**src/rtl/data_ram_reader.sv**
```systemverilog
// Streams a contiguous range of a registered-address data RAM out over a valid/ready port.
// Optional feature macro: STREAM_CHECKSUM_EN adds a running checksum of the streamed words.
module data_ram_reader #(
    parameter int WIDTH      = 12,
    parameter int DEPTH      = 4096,
    parameter int ADDR_WIDTH = $clog2(DEPTH)
) (
    input  logic                  clk,
    input  logic                  rst,
    input  logic                  start,
    input  logic [ADDR_WIDTH-1:0] baseAddr,
    input  logic [ADDR_WIDTH:0]   len,
    output logic                  busy,
    output logic                  done,
    output logic [ADDR_WIDTH-1:0] mem_addr,
    input  logic [WIDTH-1:0]      mem_dataOut,
    output logic [WIDTH-1:0]      out_data,
    output logic                  out_valid,
    input  logic                  out_ready,
`ifdef STREAM_CHECKSUM_EN
    output logic [WIDTH-1:0]      checksum,
`endif
    output logic [1:0]            state_dbg
);

    typedef enum logic [1:0] {
        IDLE  = 2'd0,
        READ  = 2'd1,
        DRAIN = 2'd2,
        DONE  = 2'd3
    } state_t;

    localparam logic [ADDR_WIDTH:0]   MAX_LEN   = (ADDR_WIDTH+1)'(DEPTH);
    localparam logic [ADDR_WIDTH:0]   LEN_ONE   = (ADDR_WIDTH+1)'(1);
    localparam logic [ADDR_WIDTH-1:0] ADDR_ONE  = ADDR_WIDTH'(1);
    localparam logic [ADDR_WIDTH-1:0] LAST_ADDR = ADDR_WIDTH'(DEPTH - 1);

    state_t                state;
    logic [ADDR_WIDTH:0]   len_q;
    logic [ADDR_WIDTH:0]   issued;
    logic                  inflight;
    logic [WIDTH-1:0]      skid_data;
    logic                  skid_valid;
    logic                  pop;
    logic                  issue;
    logic [1:0]            occupancy;
    logic [ADDR_WIDTH:0]   len_clamped;

    // Output port: a word transfers on a rising clk edge where out_valid && out_ready;
    // out_valid never drops and out_data never changes until that transfer happens.
    assign pop = out_valid & out_ready;

    // Slots committed after this cycle's pop; a freed slot is reused in the same cycle.
    assign occupancy = {1'b0, out_valid} + {1'b0, skid_valid} - {1'b0, pop} + {1'b0, inflight};
    assign issue     = (state == READ) && (occupancy < 2'd2);

    assign len_clamped = (len > MAX_LEN) ? MAX_LEN : len;
    assign state_dbg   = state;

    always_ff @(posedge clk or posedge rst) begin
        if (rst) begin
            state      <= IDLE;
            busy       <= 1'b0;
            done       <= 1'b0;
            mem_addr   <= '0;
            len_q      <= '0;
            issued     <= '0;
            inflight   <= 1'b0;
            out_data   <= '0;
            out_valid  <= 1'b0;
            skid_data  <= '0;
            skid_valid <= 1'b0;
`ifdef STREAM_CHECKSUM_EN
            checksum   <= '0;
`endif
        end else begin
            done     <= 1'b0;
            inflight <= issue;

            if (issue) begin
                mem_addr <= (mem_addr == LAST_ADDR) ? '0 : mem_addr + ADDR_ONE;
                issued   <= issued + LEN_ONE;
            end

            // Head register is the output; the skid entry absorbs one word under backpressure.
            if (pop) begin
                if (skid_valid) begin
                    out_data   <= skid_data;
                    out_valid  <= 1'b1;
                    skid_valid <= inflight;
                    if (inflight) skid_data <= mem_dataOut;
                end else begin
                    out_valid <= inflight;
                    if (inflight) out_data <= mem_dataOut;
                end
            end else if (!out_valid) begin
                out_valid <= inflight;
                if (inflight) out_data <= mem_dataOut;
            end else if (inflight) begin
                skid_valid <= 1'b1;
                skid_data  <= mem_dataOut;
            end

`ifdef STREAM_CHECKSUM_EN
            if (pop) checksum <= checksum + out_data;
`endif

            case (state)
                IDLE: begin
                    if (start) begin
                        mem_addr <= baseAddr;
                        len_q    <= len_clamped;
                        issued   <= '0;
`ifdef STREAM_CHECKSUM_EN
                        checksum <= '0;
`endif
                        if (len_clamped == '0) begin
                            state <= DONE;
                            done  <= 1'b1;
                        end else begin
                            state <= READ;
                            busy  <= 1'b1;
                        end
                    end
                end
                READ: begin
                    if (issue && (issued + LEN_ONE == len_q)) state <= DRAIN;
                end
                DRAIN: begin
                    if (occupancy == 2'd0) begin
                        state <= DONE;
                        busy  <= 1'b0;
                        done  <= 1'b1;
                    end
                end
                DONE: begin
                    state <= IDLE;
                end
                default: state <= IDLE;
            endcase
        end
    end

endmodule

```
**config.mk**
```make
export PLATFORM = ihp-sg13g2
export DESIGN_NAME = data_ram_reader
export DESIGN_NICKNAME = d
export VERILOG_FILES = /design/src/rtl/data_ram_reader.sv
export SDC_FILE = /design/constraint.sdc
export NUM_CORES = 1
export LEC_CHECK = 0
export ABC_AREA = 0
export BUFFER_PORTS_ARGS = -buffer_cell sg13g2_buf_2
export CORE_UTILIZATION = 25
export CTS_CLUSTER_SIZE = 7
export DETAILED_ROUTE_END_ITERATION = 6
export HOLD_SLACK_MARGIN = 0.12
export MAX_ROUTING_LAYER = Metal4
export PLACE_DENSITY = 0.38
export SLEW_MARGIN = 40
export SYNTH_ARGS = -nofsm -noshare
export SYNTH_HDL_FRONTEND = slang
export SYNTH_SLANG_ARGS = --single-unit
export TNS_END_PERCENT = 5
```
**constraint.sdc**
```tcl
create_clock -name clk -period 1.7 [get_ports clk]
set_clock_uncertainty 0.05 [all_clocks]
set_input_delay 0.085 -clock clk [delete_from_list [all_inputs] [get_ports clk]]
set_output_delay 0.085 -clock clk [all_outputs]
set_load 0.05 [all_outputs]
```
== Yosys cells after proc, flatten, opt, wreduce, memory -nomap -nowiden ==
Cells that the tools add are included.

* Flip-flop bits (word level): 69
* Logic and storage cells: 79

* $add $sub $neg: 5
* Magnitude comparators: 2
* Equality and inequality tests: 11
* Muxes and demuxes: 36
* Bitwise gates (word level): 1
* Reductions and logical operators: 13

{| class="wikitable"
|+ Operators with widths
! cell !! count
|-
| 12-bit 2-to-1 mux || 12
|-
| 13-bit 2-to-1 mux || 4
|-
| 13-bit by 1-bit adder with 13-bit output, second input constant || 1
|-
| 13-bit == test || 1
|-
| 13-bit greater-than comparator, second input constant || 1
|-
| 13-bit zero test || 1
|-
| 1-bit 2-to-1 mux || 13
|-
| 12-bit by 1-bit adder with 12-bit output, second input constant || 1
|-
| 12-bit == test, second input constant || 1
|-
| 2-bit 2-to-1 mux || 4
|-
| 2-bit != test, second input constant || 4
|-
| 2-bit one-hot mux with 4 select lines || 1
|-
| 2-bit AND reduction || 3
|-
| 2-bit nonzero test || 3
|-
| 2-bit == test, second input constant || 2
|-
| 2-bit zero test || 2
|-
| 2-bit by 1-bit != test with 1-bit output, second input constant || 2
|-
| 1-bit one-hot mux with 2 select lines || 2
|-
| 4-bit AND reduction || 1
|-
| 3-bit AND reduction || 1
|-
| 1-bit by 1-bit adder with 2-bit output || 1
|-
| 2-bit by 1-bit adder with 2-bit output || 1
|-
| 2-bit by 1-bit == test with 1-bit output, second input constant || 1
|-
| 1-bit logical AND || 2
|-
| other kinds (3) || 3
|}

== Longest topological paths before layout ==
* Word-level depth: 8
* Depth in mapped cells: 7
* Gate-level depth less buffers: 6

== Worst setup path before layout ==
Ideal clock, no wire load.

* Path type: reg2reg
* Start point: register issued[1]
* End point: register state[0], in the netlist state_dbg[0]
* Setup time: 119 ps
* Arrival: 1385 ps
* Data required time: 1531 ps
* Slack: 145 ps
* Cell stages (with the launch flop): 8
* Path through: dfrbpq_1 -> buf_16 -> nand4_1 -> nor2_1 -> mux2_1 -> a221oi_1 -> nand4_1 -> a21o_1

* Word-level cells in the longest chain between the ends: 5

{| class="wikitable"
|+ Ends and longest elaborated chain
! what !! line !! text
|-
| start, declared || 40 || <nowiki>logic [ADDR_WIDTH:0] issued;</nowiki>
|-
| start signal, assigned || 82 || <nowiki>issued <= issued + LEN_ONE;</nowiki>
|-
| 13-bit by 1-bit adder with 13-bit output || 127 || <nowiki>if (issue && (issued + LEN_ONE == len_q)) state <= DRAIN;</nowiki>
|-
| 13-bit == test || 127 ||
|-
| 1-bit logical AND || 127 ||
|-
| 2-bit by 1-bit != test with 1-bit output (no source line) || -- ||
|-
| 3-bit AND reduction (no source line) || -- ||
|-
| end signal, assigned || 127 ||
|-
| end signal, assigned || 131 || <nowiki>state <= DONE;</nowiki>
|-
| end signal, assigned || 137 || <nowiki>state <= IDLE;</nowiki>
|-
| end, declared || 38 || <nowiki>state_t state;</nowiki>
|}

Every way passes these cells.
A chain may end at the register's enable or synchronous reset.

== Final worst setup path ==
* Start point: register issued[2]
* End point: register state[0], in the netlist state_dbg[0]

Same word-level chain as after synthesis.

==> results by group <==
Placed design
  • Post-Place Worst Slack: 0.143 ns
  • I/O Buffers: 69
  • Post-DP HPWL: 10000 um
  • DP Area: 7200 um2
  • Final Wtd Congestion: 0.617

Yosys
  • Synth warnings: 1
  • Sequential-to-total area share from yosys stat: 52.3%
  • Syn Std Cell Area: 6460 um2
  • Post-synthesis cell type count: 29
  • Syn nets: 379
  • Yosys reg bits: 69
  • Mapped Avg Cell Area: 19.1 um2
  • Synth Instances: 338

Route
  • Via count: 2918
  • Wl on Metal2: 7540 um
  • Avg WL per Cell: 26.5 um
  • Antenna-violating nets left: 0
  • DR iter-0 viols: 90
  • Routed Metal4 length: 72 um
  • Final WL: 13500 um
  • Drc violations: 0
  • Vias/cell: 5.74
  • Metal3 WL post-DR: 5860 um
  • DRT Pass-1 Iters: 4

Worst setup path
  • R2R setup slack: 0.12 ns
  • CP max-delay cell: dfrbpq_1
  • Critical Path Source: issued[2]
  • Reg2reg path depth: 7
  • WP data required: 1.83 ns
  • Buf/Inv on CP: 1
  • Critical path type: reg -> reg
  • Top Family by Delay on Critical Path: simple AND/OR/NAND/NOR gates
  • CP arrival: 1.71 ns
  • Critical path cell sequence: nand4_1, buf_1, or4_1, mux2_1, a22oi_1, nand4_1, a21o_1
  • Crit-path max FO: 6
  • Crit path launch type: flop
  • Most frequent CP cell: nand4_1
  • RR Endpoint: state_dbg[0]
  • Crit-path max cell delay: 0.25 ns
  • CP Capture Type: flop
  • R2R Path Start: issued[2]

CTS
  • Clock Latency Late Sink: 0.30 ns
  • CTS Buf Count: 17
  • Clk slew on worst S/H paths: 0.03 ns
  • Clock sink count: 69
  • CTS HTree Levels: 4
  • CTS tree: done
  • PostCTS Resize Cnt: 0
  • Maximum buffer depth of the clock tree: 2
  • Buffer count from post-CTS setup fixing: 0
  • Root buffer cell: buf_8

Timing
  • Fin crit period: 1.58 ns
  • Slew @ Worst Pin: 0.380 ns
  • Max-fanout violation count: 1
  • RSZ-0062 raised after global routing: no
  • Final Cycle Share: 92.8%
  • Worst slew margin: 84.9%
  • Final Hold Vio Count: 0
  • Fmax: 634 MHz
  • # setup viols final: 0
  • PnR worst setup slack: 0.123 ns
  • Hold Slack: 0.252 ns
  • Max Slew Vio Count: 0
  • Sum Neg Setup Slack: 0 ns

Floorplanning
  • Die ar.: 38300 um2
  • Die H: 196 um
  • Num rows: 42
  • Die X-Extent: 196 um
  • Tap Count: 0
  • Core area: 25500 um2
  • IO Count: 70
  • Starting density of the core: 25.4%

Global routing
  • Number of global-route vias before repair: 3264
  • Global-route wire length before repair: 21200 um
  • Tot GR Track Use: 6.82%
  • Largest net degree at the start of global routing: 17
  • Antenna violations before repair: 0
  • Grt ovf: 0

Power and ir drop
  • P_int: 5.68 mW
  • Clock power frac: 25.6%
  • Pwr dens: 894 nW/um2
  • Power share of the combinational group: 30.9%
  • Psw: 2.22 mW
  • Peak VDD IR: 5160 uV
  • Switch share: 28.1%
  • Leakage power: 1100 nW
  • Seq pwr share: 43.6%

Cells and area
  • Multi-input logic area: 2870 um2
  • FILL cells: 1639
  • Layout cell share with drive strength beyond 1: 18.3%
  • Finished layout cell area: 8850 um2
  • Nets@finish: 540
  • Area Overhead vs Synth: 36.9%
  • Sequential cell area: 3380 um2
  • Diode count: 0

Hold path
  • Hold Path Class: reg -> reg
  • Worst Hold End: len_q[6]
  • Hold path start: len_q[6]
  • Hold Path Depth: 2

Status
  • Status: finished, violations left
  • Failing checks: fanout limit

Job
  • Max-cap viol count: 0
-- stage by stage --
step | util, % | total power [mW] | instances
floorplan | - | 5.22 | 338
global placement | 28.3 | 5.83 | 429
detailed placement | 28.3 | 5.83 | 429
CTS | 34.8 | 8.00 | 508
global route | 34.8 | 8.30 | 508
finish | 34.8 | 7.90 | 508
-- worst register-to-register path, stage delays in order (launching register included) --
cell and delay (ns):
dfrbpq_1 0.25, nand4_1 0.24, buf_1 0.15, or4_1 0.24, mux2_1 0.14, a22oi_1 0.10, nand4_1 0.16, a21o_1 0.15
-- registers in the layout (all words and copies together) (netlist names) --
register	flops
len_q	13
skid_data	12
out_data	12
mem_addr	12
state_dbg	2
busy	1
issued	13
inflight	1
out_valid	1
done	1
skid_valid	1
-- cell type report --
| class | instances | area share (%) |
|---|---|---|
| multi-input combinational | 245 | 32.5 |
| clock inverter | 11 | 0.677 |
| clock buffer | 17 | 8.47 |
| sequential | 69 | 38.2 |
| timing repair buffer | 156 | 19.5 |
| inverter | 10 | 0.615 |
-- how the worst max path moves through the flow --
stage / depth (start not counted) / slack (ns) / endpoint
global route: 7 / 0.02 / state_dbg[0]
global placement: 7 / 0.23 / state_dbg[0]
finish: 7 / 0.12 / state_dbg[0]
CTS: 7 / 0.14 / state_dbg[0]
detailed placement: 7 / 0.14 / state_dbg[0]
floorplan: 1 / 0.15 / busy
-- cell usage in the layout, fill, tap and decap left out --
cell type and instances:
nand2_1 34, and4_1 4, buf_1 31, and2_1 6, nand3b_1 9, nand3_1 18
nand4_1 9, nor3_1 2, xnor2_1 11, buf_2 74, buf_8 1, mux2_1 45
nor2_1 19, nor2b_1 4, a21oi_1 6, nor3_2 1, dlygate4sd3_1 51, a22oi_1 6
dfrbpq_1 69, or3_1 2, buf_16 16, a21o_1 4, xor2_1 26, nor4_1 3
inv_1 21, nand2b_1 9, or2_1 2, or4_1 1, a221oi_1 1, o21ai_1 22
mux2_2 1
-- cell families (layout without fill, tap and decap cells) --
group | count (synthesis) | count (layout) | share of synthesized area, %
multiplexers | 46 | 46 | 12.9
AO/OA/AOI/OAI | 39 | 39 | 5.95
buffers and inverters | 24 | 194 | 3.26
AND/OR/NAND/NOR | 123 | 123 | 17.3
flip-flops | 69 | 69 | 52.3
XOR/XNOR | 37 | 37 | 8.31
-- power by group through the flow --
stage | sequential, mW | clock [mW] | combinational, mW
2_1_floorplan | 3.87 | 0 | 1.34
3_3_place_gp | 3.46 | 0 | 2.36
3_5_place_dp | 3.47 | 0 | 2.35
4_1_cts | 3.46 | 2.07 | 2.48
5_1_grt | 3.51 | 2.14 | 2.65
6_report | 3.44 | 2.02 | 2.44
-- routing by layer --
| metal | GRT usage, % | part of all wire (%) |
|---|---|---|
| Metal3 | 7.71 | 43 |
| Metal4 | 0 | 0.53 |
| Metal5 | - | 0 |
| Metal2 | 12.5 | 56 |
-- what timing repair did --
item	in CTS	in global routing
hold buffers	51	0
endpoints found under the setup margin	0	0
endpoints found under the hold margin	55	0
-- Yosys cell counts, drive strengths merged --
master  instances  share of area, %
a221oi          1              0.22
nor4            3              0.51
nand4           9               1.5
a21oi           6              0.84
a21o            4              0.79
xor2           26               5.8
nand3          18               2.5
buf            14               2.4
nor3            3              0.53
or4             1              0.22
a22oi           6               1.0
mux2           46                13
nor2           19               2.1
nand3b          9               1.8
nand2b          9               1.3
and4            4              0.90
nor2b           4              0.56
nand2          34               3.8
or3             2              0.39
or2             2              0.28
and2            6              0.84
inv            10              0.84
o21ai          22               3.1
xnor2          11               2.5
dfrbpq         69                52
Power figures use the tool's default switching activity.
